===== config.mk =====
export PLATFORM = ihp-sg13g2
export DESIGN_NAME = sram_fetch_reader
export DESIGN_NICKNAME = d
export VERILOG_FILES = /design/src/rtl/fetch_pkg.sv /design/src/rtl/fetch_slot_mux.sv /design/src/rtl/sram_fetch_reader.sv
export SDC_FILE = /design/constraint.sdc
export NUM_CORES = 1
export LEC_CHECK = 0
export ABC_AREA = 1
export BUFFER_PORTS_ARGS = -buffer_cell sg13g2_buf_2
export CAP_MARGIN = 20
export CORE_MARGIN = 22
export CORE_UTILIZATION = 45
export CTS_CLUSTER_DIAMETER = 200
export DETAILED_ROUTE_END_ITERATION = 8
export MAX_ROUTING_LAYER = Metal4
export PLACE_DENSITY_LB_ADDON = 0.2
export SYNTH_ARGS = -nofsm -noshare
export SYNTH_HDL_FRONTEND = slang
export SYNTH_SLANG_ARGS = --single-unit

===== constraint.sdc =====
create_clock -name clka -period 2.3 [get_ports clka]
set_input_delay 0.115 -clock clka [delete_from_list [all_inputs] [get_ports clka]]
set_output_delay 0.115 -clock clka [all_outputs]
set_load 0.01 [all_outputs]

===== src/rtl/fetch_pkg.sv =====
// Shared constants, FSM state type and PC field helpers for the instruction fetch reader.
package fetch_pkg;
    localparam int LINES   = 32;
    localparam int SLOTS   = 8;
    localparam int SLOT_W  = 9;
    localparam int ADDR_W  = 5;
    localparam int PC_W    = 8;
    localparam int SLOT_IW = PC_W - ADDR_W;
    localparam logic [SLOT_W-1:0] HALT_OP = 9'h1FF;

    typedef enum logic [1:0] {
        IDLE  = 2'd0,
        LOAD  = 2'd1,
        ISSUE = 2'd2
    } fetch_state_e;

    function automatic logic [ADDR_W-1:0] pc_line(input logic [PC_W-1:0] pc);
        return pc[PC_W-1:SLOT_IW];
    endfunction

    function automatic logic [SLOT_IW-1:0] pc_slot(input logic [PC_W-1:0] pc);
        return pc[SLOT_IW-1:0];
    endfunction
endpackage


===== src/rtl/fetch_slot_mux.sv =====
// Picks one instruction out of a buffered SRAM line; slot 0 sits in the least significant bits.
module fetch_slot_mux
    import fetch_pkg::*;
(
    input  logic [SLOTS*SLOT_W-1:0] line_buf,
    input  logic [SLOT_IW-1:0]      slot,
    output logic [SLOT_W-1:0]       instr
);
    always_comb begin
        instr = '0;
        for (int i = 0; i < SLOTS; i++) begin
            if (slot == SLOT_IW'(i)) begin
                instr = line_buf[i*SLOT_W +: SLOT_W];
            end
        end
    end
endmodule


===== src/rtl/sram_fetch_reader.sv =====
// Read-side client of the instruction SRAM: loads one line, then streams its slots
// to decode over valid/ready until HALT, a redirect or reset.
//
//   state | meaning
//   IDLE  | waiting for start; no SRAM access, nothing offered
//   LOAD  | SRAM enabled at pc line; line captured at the clock edge
//   ISSUE | instruction at pc offered to decode from the line buffer
module sram_fetch_reader
    import fetch_pkg::*;
(
    input  logic                     clka,
    input  logic                     rst,
    input  logic                     start,
    input  logic [PC_W-1:0]          start_pc,
    input  logic                     redirect,
    input  logic [PC_W-1:0]          redirect_pc,
    output logic                     sram_ena,
    output logic                     sram_wea,
    output logic [ADDR_W-1:0]        sram_addra,
    input  logic [SLOTS*SLOT_W-1:0]  sram_douta,
    output logic                     instr_valid,
    input  logic                     instr_ready,
    output logic [SLOT_W-1:0]        instr_data,
    output logic [PC_W-1:0]          instr_pc,
    output logic                     busy
);
    fetch_state_e              state_q, state_d;
    logic [PC_W-1:0]           pc_q, pc_d;
    logic [SLOTS*SLOT_W-1:0]   line_q;
    logic [ADDR_W-1:0]         addr_q;
    logic                      line_ld;
    logic [SLOT_W-1:0]         slot_instr;

    fetch_slot_mux u_slot_mux (
        .line_buf (line_q),
        .slot     (pc_slot(pc_q)),
        .instr    (slot_instr)
    );

    always_ff @(posedge clka or negedge rst) begin
        if (!rst) begin
            state_q <= IDLE;
            pc_q    <= '0;
            line_q  <= '0;
            addr_q  <= '0;
        end else begin
            state_q <= state_d;
            pc_q    <= pc_d;
            if (line_ld) begin
                line_q <= sram_douta;
            end
            if (state_q == LOAD) begin
                addr_q <= pc_line(pc_q);
            end
        end
    end

    // Redirect outranks both accept and HALT; an accept in the same cycle still counts as delivered.
    always_comb begin
        state_d = state_q;
        pc_d    = pc_q;
        line_ld = 1'b0;
        unique case (state_q)
            IDLE: begin
                if (start) begin
                    state_d = LOAD;
                    pc_d    = start_pc;
                end
            end
            LOAD: begin
                if (redirect) begin
                    pc_d = redirect_pc;
                end else begin
                    line_ld = 1'b1;
                    state_d = ISSUE;
                end
            end
            ISSUE: begin
                if (redirect) begin
                    pc_d    = redirect_pc;
                    state_d = LOAD;
                end else if (instr_ready) begin
                    if (slot_instr == HALT_OP) begin
                        state_d = IDLE;
                    end else begin
                        pc_d = pc_q + PC_W'(1);
                        if (pc_slot(pc_q) == SLOT_IW'(SLOTS-1)) begin
                            state_d = LOAD;
                        end
                    end
                end
            end
            default: state_d = IDLE;
        endcase
    end

    // Address follows pc only while loading and otherwise keeps the last line fetched.
    always_comb begin
        sram_ena    = (state_q == LOAD);
        sram_wea    = 1'b0;
        sram_addra  = (state_q == LOAD) ? pc_line(pc_q) : addr_q;
        instr_valid = (state_q == ISSUE);
        instr_data  = (state_q == ISSUE) ? slot_instr : '0;
        instr_pc    = (state_q == ISSUE) ? pc_q : '0;
        busy        = (state_q != IDLE);
    end
endmodule


* After elaboration in Yosys (flattened, before gate mapping)
Index checks and enable logic that the tools add are counted.
Operators by class: add/subtract/negate cells 1, multiplexer cells 26, equal/unequal tests 16, reductions and logical operators 6
Operator list (number):
- two-way mux 9 bit | 9
- two-way mux 8 bit | 6
- case mux 8 bit (3 select lines) | 1
- == test 3 bit, second input constant | 4
- two-way mux 2 bit | 6
- == test 9 bit, second input constant | 1
- adder 8 x 1 -> 8 bit, second input constant | 1
- == test 3 x 2 -> 1 bit, second input constant | 2
- != test 2 bit, second input constant | 3
- case mux 2 bit (3 select lines) | 1
- two-way mux 5 bit | 1
- AND reduction 5 bit | 1
- != test 4 x 2 -> 1 bit, second input constant | 1
- AND reduction 4 bit | 1
- == test 3 x 1 -> 1 bit, second input constant | 1
- logical NOT 3 bit | 1
- != test 3 x 2 -> 1 bit, second input constant | 1
- != test 3 bit, second input constant | 1
- nonzero test 3 bit | 1
- == test 2 x 1 -> 1 bit, second input constant | 1
- == test 2 bit, second input constant | 1
- logical NOT 2 bit | 1
- two-way mux 1 bit | 2
- nonzero test 2 bit | 1
Word-level totals: flip-flop bits (word level) 87, output and inout bits 26

* Depth between registers and ports, before layout
Gate-level depths: netlist of the first run.
depth in word-level cells 14, depth in mapped cells 16, depth with buffers taken out 14

* Hierarchy
A second synthesis of the first run with hierarchy kept.
Second synthesis, totals: cell total of the unflattened synthesis 456, area, all modules 8141.0 um^2
By module, submodules not included:
- sram_fetch_reader | seq. area each 4262.0 um^2, area each 6905.4 um^2, instances 1, cells each 304
- fetch_slot_mux | seq. area each 0.0 um^2, area each 1235.6 um^2, instances 1, cells each 152

* Least setup slack after synthesis of the first run
Ideal clock, no wire load.
path kind register -> register, from reg pc_q[0], to reg pc_q[0], path slack 945 ps, cell stages (with the launch flop) 17, buffers on the path 2, data arrival time 1236 ps, clock period less this slack 1355 ps, path through dfrbpq_1 buf_8 inv_4 nor2_1 buf_4 nand2_1 o21ai_1 nor2_1 nand2_1 nand3_1 nor2_2 nand3_1 nand2_2 nand2_2 nand2_2 nand2_1 nand2_1
Between the ends: word-level cells in the longest chain between the ends 12, elaborated cells between the ends (all ways) 24
Ends and longest elaborated chain:
- from (decl) | RTL line sram_fetch_reader.sv:28 | logic [PC_W-1:0] pc_q, pc_d;
- from (signal assigned) | RTL line sram_fetch_reader.sv:48 | pc_q <= pc_d;
- logical NOT 3 bit | RTL line fetch_slot_mux.sv:12 | if (slot == SLOT_IW'(i)) begin
- two-way mux 9 bit (8 in a row) | RTL line fetch_slot_mux.sv:12
- == test 9 bit | RTL line sram_fetch_reader.sv:83 | if (slot_instr == HALT_OP) begin
- != test 3 bit (no source line)
- AND reduction 5 bit (no source line)
Several ways; a longest one is shown, not always the timed one. The select of a mux whose other input is x is not followed. A chain may end at the register's enable or synchronous reset.

* Worst setup path after layout of the first run
from reg pc_q[0], to reg pc_q[1]
The elaborated chain is that of the path after synthesis.

==> impl_metrics.toml, run 1 <==
[timing]
grt_setup_unrepaired = "false"
setup-tns-final_ns = 0
drv_slew = 0
report.final.setup_viol = 0
finalCritPeriodShare = 0.8890
max_clock_freq_ghz = 0.4891
clock-skew-final_ns = 0.006510
drv_fanout = 1
crit_path_time_final_ns = 2.045
worst-slew-pin-transition_ns = 0.3456
slew-limit-headroom = 0.8622
final-hold-violation-count = 0

[clocking]
cts_tree = "built"
post_cts_hold_buffer_count = 72
cts_repair_resize_count = 0
post_cts_repair_setup_buffers = 0
worstSkewPairLatency_ns = 0.34
clkTransAtPathRegs_ns = 0.03
cts-htree-levels = 4
numCtsBuffers = 17
root_buf_cell = "buf_4"
clock-sinks = 87
clockBufferDepth = 2

[setup_path]
kind_of_end_point_of_the_critical_path = "flip-flop"
worstRegToRegCells = 17
timing.setup.critical_path_class = "reg -> reg"
r2r_end = "pc_q[1]"
crit_path_max_fanout = 8
reg2reg_from = "pc_q[0]"
cp-endpoint = "pc_q[1]"
critical_path_required_ns = 2.51
worstSetupStartpoint = "pc_q[0]"
arrival_time_of_data_at_the_critical_path_endpoint_ns = 2.26
reg2reg_slack_ns = 0.26
worst_setup_path_start_kind = "flip-flop"

[yosys]
net_count_after_synthesis = 569
syn_area_per_cell_um2 = 17.02
yosys_register_bits = 87
unique_masters_post_synth = 24
post_synth_inst_count = 476
yosys_warnings = 1
synth.cell_area_mm2 = 0.008099
synth-seq-area-share = 0.5262

[finish]
final_core_utilization = 0.6147
area_delta_synth_final_pct = 34.48
antenna-diode-count = 0
final_layout_size_suffix_gt1_frac = 0.2171
design_area_mm2 = 0.01089
design.final.nets = 800
final_cell_count_no_fill = 714

[floorplan]
num_rows = 35
die-area_mm2 = 0.03174
die_height_um = 178.2
fp.dieW_um = 178.2
num_io_pins = 119
nWellTaps = 0
floorplan.core_area_mm2 = 0.01772
initial_utilization = 0.4571

[global_route]
antenna_violations_before_repair = 0
via_count_of_the_first_global_routing_pass = 4356
maximum_number_of_pins_on_one_net_before_global_route_repair = 17
track_usage = 0.1157
grt_overflow = 0
grt_first_pass_wirelength_um = 29130

[place]
place_area_mm2 = 0.009259
numPlacedInstances = 615
numPortBuffers = 117
dp_hpwl_um = 15020
place_congestion = 0.6583

[status]
violations = "max-fanout violations"
status = "complete, but fails checks"

[detailed_routing]
dr.first_iter.drc_count = 114
post_drt_wl_per_cell_um = 26.64
drc = 0
vias = 3965
dr.pass1.iters = 4
drt_wl_total_um = 19020
drtAntennaViolNets = 0
post_drt_via_cell_ratio = 5.553

[job]
max_cap_violations = 0

[power_and_ir_drop]
total_power_w = 0.006409
cellPowerDensity_mw_per_mm2 = 588.4
static-leakage-power_nw = 507.5
peakVddDrop_uv = 18440

[min_path]
hold_path_class = "in -> reg"
## synthesized netlist by cell type
cell,count,area [um2]
mux2_1,67,1216
nand3_1,42,381.0
tielo,1,7.258
nor3_2,4,65.32
buf_2,1,9.072
xnor2_1,1,14.52
inv_1,24,130.6
inv_2,1,7.258
nand2_1,115,834.6
and2_1,2,18.14
nor2_1,52,377.4
dfrbpq_1,87,4262
nor2b_1,10,90.72
nand2_2,5,54.43
buf_8,3,70.76
nor2b_2,1,12.70
o21ai_1,6,54.43
nor3_1,5,45.36
a21oi_1,23,208.7
a22oi_1,2,21.70
buf_1,14,101.6
buf_4,2,29.03
nor2_2,5,54.43
inv_4,3,32.66
## state kept, by name, summed over array words and instances (netlist names)
name,cells
pc_q,8
line_q,72
addr_q,5
state_q,2
## power by group
part | switching (W) | internal (W) | total, W
clock network | 0.000387 | 0.000536 | 0.000923
registers | 0.000297 | 0.00310 | 0.00339
logic | 0.00108 | 0.00101 | 0.00209
## per-layer routing
metal   up-vias  wire, um  global-route usage
Metal5        -         0                   -
Metal3       81      8173              0.1295
Metal2     1788     10300              0.2126
Metal4        0       551           0.0007256
Metal1     2096         -                   -
## cells in the final DEF, fill, tap and decap left out
cell	n
a21oi_1	23
a22oi_1	2
and2_1	2
buf_1	40
buf_2	119
buf_4	1
buf_8	16
dfrbpq_1	87
dlygate4sd3_1	73
inv_1	33
inv_2	1
inv_4	3
mux2_1	67
nand2_1	115
nand2_2	5
nand3_1	42
nor2_1	52
nor2_2	5
nor2b_1	10
nor2b_2	1
nor3_1	5
nor3_2	4
o21ai_1	6
tielo	1
xnor2_1	1
## cells by family after synthesis
group,synth area share
AND/OR/NAND/NOR,0.2388
XOR/XNOR,0.001792
other,0.0008961
buffers and inverters,0.04704
AO/OA/AOI/OAI,0.03516
multiplexers,0.1501
flip-flops,0.5262
## how the worst min path moves through the flow
stage | startpoint | end | depth (start not counted)
finish | redirect | state_q[0] | 3
global route | redirect | state_q[0] | 3
CTS | rst | line_q[57] | 1
detailed placement | pc_q[3] | pc_q[3] | 2
global placement | pc_q[3] | pc_q[3] | 2
floorplan | rst | addr_q[0] | 0
## critical path, stage by stage, from the launching register on
cell      delay [ns]
dfrbpq_1        0.28
buf_1           0.17
nand2_2         0.12
nor2b_2         0.14
buf_1           0.20
nand2_1         0.08
nand2_1         0.06
nor2_1          0.07
nand2_1         0.04
nand2_1         0.07
nor3_2          0.10
nand3_1         0.14
nand2_2         0.05
nand2_2         0.07
buf_1           0.13
nand2_2         0.09
nand2_1         0.07
nand2_1         0.04
## cell type report
| cell class | count | area, um2 |
|---|---|---|
| multi-input cells | 340 | 3449 |
| clock buffers | 17 | 391.9 |
| fillers | 920 | 6826 |
| tie cells | 1 | 7.258 |
| inverters | 28 | 170.6 |
| repair buffers | 232 | 2562 |
| clock inverters | 9 | 48.99 |
| flip-flops and latches | 87 | 4262 |
## through the flow
step                      hold slack (ns)  worst slack [ns]
after detailed placement           0.2834            0.2776
after global placement             0.2749            0.3469
final                             0.05896            0.2554
after global routing              0.03755           0.04540
after floorplan                    0.2120            0.9453
after CTS                        0.001893            0.2618
Power figures use the tool's default switching activity.
==> run 2, diff against run 1 <==
ABC_AREA = 0   (was 1)
==> run 2 against run 1 <==
Net effect: the run still ends with max-fanout violations unresolved; non-clock buffer count up 11; sequential cell count is the same; final cell count is 12% lower; clock-buffer cell count unchanged; wire length rose by 0.78%; via count fell by 6.2%.
==> impl_metrics.toml, run 2 <==
[status]
status = "complete, but fails checks"
violations = "max-fanout violations"

[detailed_routing]
top_signal_layer_used = "Metal4"
dr.pass1.iters = 4
metal4_wirelength_um = 257
drtAntennaViolNets = 0
post_drt_wl_per_cell_um = 30.53
post_drt_via_cell_ratio = 5.920
dr.first_iter.drc_count = 157
vias = 3718
drc = 0
routedLengthmetal2_um = 10450
detailroute.wirelength.metal3_um = 8466
drt_wl_total_um = 19170

[clocking]
clkTransAtPathRegs_ns = 0.04
cts_tree = "built"
numCtsBuffers = 17
worstSkewPairLatency_ns = 0.33
clock-sinks = 87
cts-htree-levels = 4
root_buf_cell = "buf_4"
cts_repair_resize_count = 0
clockBufferDepth = 2

[timing]
worst-slew-pin-transition_ns = 0.3899
max_clock_freq_ghz = 0.5451
crit_path_time_final_ns = 1.834
final-hold-violation-count = 0
clock-skew-final_ns = 0.005990
drv_fanout = 1
report.final.setup_viol = 0
setup-tns-final_ns = 0
drv_slew = 0
grt_setup_unrepaired = "false"
finalCritPeriodShare = 0.7976
slew-limit-headroom = 0.8445

[floorplan]
fp.dieW_um = 180.6
die_height_um = 180.6
die-area_mm2 = 0.03262
num_rows = 35
initial_utilization = 0.4656
num_io_pins = 119
floorplan.core_area_mm2 = 0.01804
nWellTaps = 0

[power_and_ir_drop]
combinationalPowerShare = 0.369
pwr-share-seq = 0.496
cellPowerDensity_mw_per_mm2 = 622.6
total_power_w = 0.006907
p_sw_frac = 0.2610
peakVddDrop_uv = 6280
p_int_w = 0.005104
static-leakage-power_nw = 532.4
switchingPower_w = 0.001803
power.share.clock = 0.135

[finish]
filler_cell_count = 863
largest_registers = "line_q x72, pc_q x8, addr_q x5"
largest-register = "line_q"
largest_register_ff_count = 72
mostFrequentLayoutCells = "buf_2 (121), mux2_1 (89), dfrbpq_1 (87)"
final_layout_size_suffix_gt1_frac = 0.2420
design.final.nets = 714
area_delta_synth_final_pct = 32.13
final_common_cell = "buf_2"
antenna-diode-count = 0
final_cell_count_no_fill = 628
design_area_mm2 = 0.01110

[setup_path]
worst_setup_path_start_kind = "flip-flop"
kind_of_end_point_of_the_critical_path = "flip-flop"
timing.setup.critical_path_class = "reg -> reg"
timing.critical_path.buf_inv = 1
cp_slowest_stage_delay_ns = 0.28
timing.critical_path.slowest_stage_cell = "dfrbpq_1"
critical_path_required_ns = 2.52
crit_path_max_fanout = 8
cell_by_cell_trace_of_the_critical_path = "buf_1 > mux4_1 > mux2_1 > nand2b_1 > a221oi_1 > a21oi_2 > nor2_2 > mux2_1"
crit_top_cell = "mux2_1"
critical-path-top-delay-family = "multiplexers"
arrival_time_of_data_at_the_critical_path_endpoint_ns = 2.05

[yosys]
synth_top_cell_area_share = 0.5076
syn_area_per_cell_um2 = 21.70
synth.cell_area_mm2 = 0.008397
net_count_after_synthesis = 480
synth_most_common_cell = "mux2_1"
unique_masters_post_synth = 31
ys_dominant_reg_cell = "dfrbpq_1"
yosys_warnings = 1
post_synth_inst_count = 387
synth-seq-area-share = 0.5076
synth_commonest_cells = "mux2_1 (89), dfrbpq_1 (87), o21ai_1 (31)"
netlist_top_cells_area = "dfrbpq_1 (51%), mux2_1 (19%), mux4_1 (6.4%), o21ai_1 (3.3%), nor2_1 (2.1%)"
synth_top_area_cell = "dfrbpq_1"
yosys_register_bits = 87

[place]
numPlacedInstances = 530
dp_hpwl_um = 14980
place_area_mm2 = 0.009478
place_congestion = 0.6945
numPortBuffers = 117

[global_route]
grt_overflow = 0
grt_first_pass_wirelength_um = 29300
track_usage = 0.1093
maximum_number_of_pins_on_one_net_before_global_route_repair = 17
antenna_violations_before_repair = 0
via_count_of_the_first_global_routing_pass = 4110

[job]
max_cap_violations = 0

[min_path]
hold_path_class = "in -> async"
==> run 2: cell count changes after synthesis, sizes merged, moves of 4 or more <==
| cell | change |
|---|---|
| nand3 | -35 |
| inv | -14 |
| buf | +8 |
| o21ai | +25 |
| mux4 | +14 |
| and2 | +9 |
| mux2 | +30 |
| nand2b | +4 |
| nor3 | -6 |
| nand3b | +4 |
| a21oi | -8 |
| a221oi | +10 |
| nor2 | -31 |
| nand2 | -105 |
==> run 2: area by class of cell <==
type	count	area, um2	area share
tie	1	7.258	0.0006541
multi-input combinational	257	3667	0.3305
clock buffer	17	391.9	0.03532
clock inverter	9	48.99	0.004415
sequential	87	4262	0.3841
inverter	14	81.65	0.007359
timing repair buffer	243	2636	0.2376
==> run 2: power by group through the flow <==
stage | clock network, W | logic, W | registers [W]
floorplan | 0 | 0.00205 | 0.00329
global placement | 0 | 0.00241 | 0.00346
detailed placement | 0 | 0.00245 | 0.00346
CTS | 0.000944 | 0.00254 | 0.00344
global route | 0.000995 | 0.00275 | 0.00350
finish | 0.000934 | 0.00255 | 0.00343
==> run 2: worst paths after layout <==
check / from / to / slack, ns / depth (start not counted)
hold reg to reg: line_q[46] / line_q[46] / 0.32 / 1
setup / recovery: pc_q[1] / pc_q[1] / 0.47 / 8
setup reg to reg: pc_q[1] / pc_q[1] / 0.47 / 8
min in group clka: start_pc[2] / pc_q[2] / 0.13 / 5
max in group asynchronous: rst / line_q[53] / 1.56 / 4
hold / removal: rst / line_q[14] / 0.04 / 1
==> run 2: logic make-up after synthesis <==
| group | after synthesis | share of synthesized area |
|---|---|---|
| DFF | 87 | 0.5076 |
| muxes | 111 | 0.2749 |
| AOI/OAI and AO/OA | 62 | 0.07561 |
| xor gates and xnor gates | 1 | 0.001729 |
| other | 1 | 0.0008643 |
| buffers and inverters | 42 | 0.05488 |
| and+or+nand+nor | 83 | 0.08449 |
==> run 2: stage by stage <==
step | util | hold WS (ns) | setup slack (ns)
2_1_floorplan | - | 0.2120 | 0.8819
3_3_place_gp | 0.5256 | 0.3035 | 0.6001
3_5_place_dp | 0.5256 | 0.3047 | 0.5226
4_1_cts | 0.6152 | 0.02906 | 0.4873
5_1_grt | 0.6152 | 0.02122 | 0.3773
6_report | 0.6152 | 0.03954 | 0.4656
==> run 2: timing repair <==
item                      4_1_cts  5_1_grt
hold endpoints to repair       72        0
setup buffers                   0        0
hold buffers                   72        0
==> run 2: layer usage <==
layer / GRT usage / up-vias
Metal1: - / 1955
Metal2: 0.1982 / 1700
Metal3: 0.1251 / 63
Metal4: 0 / 0
Metal5: - / -
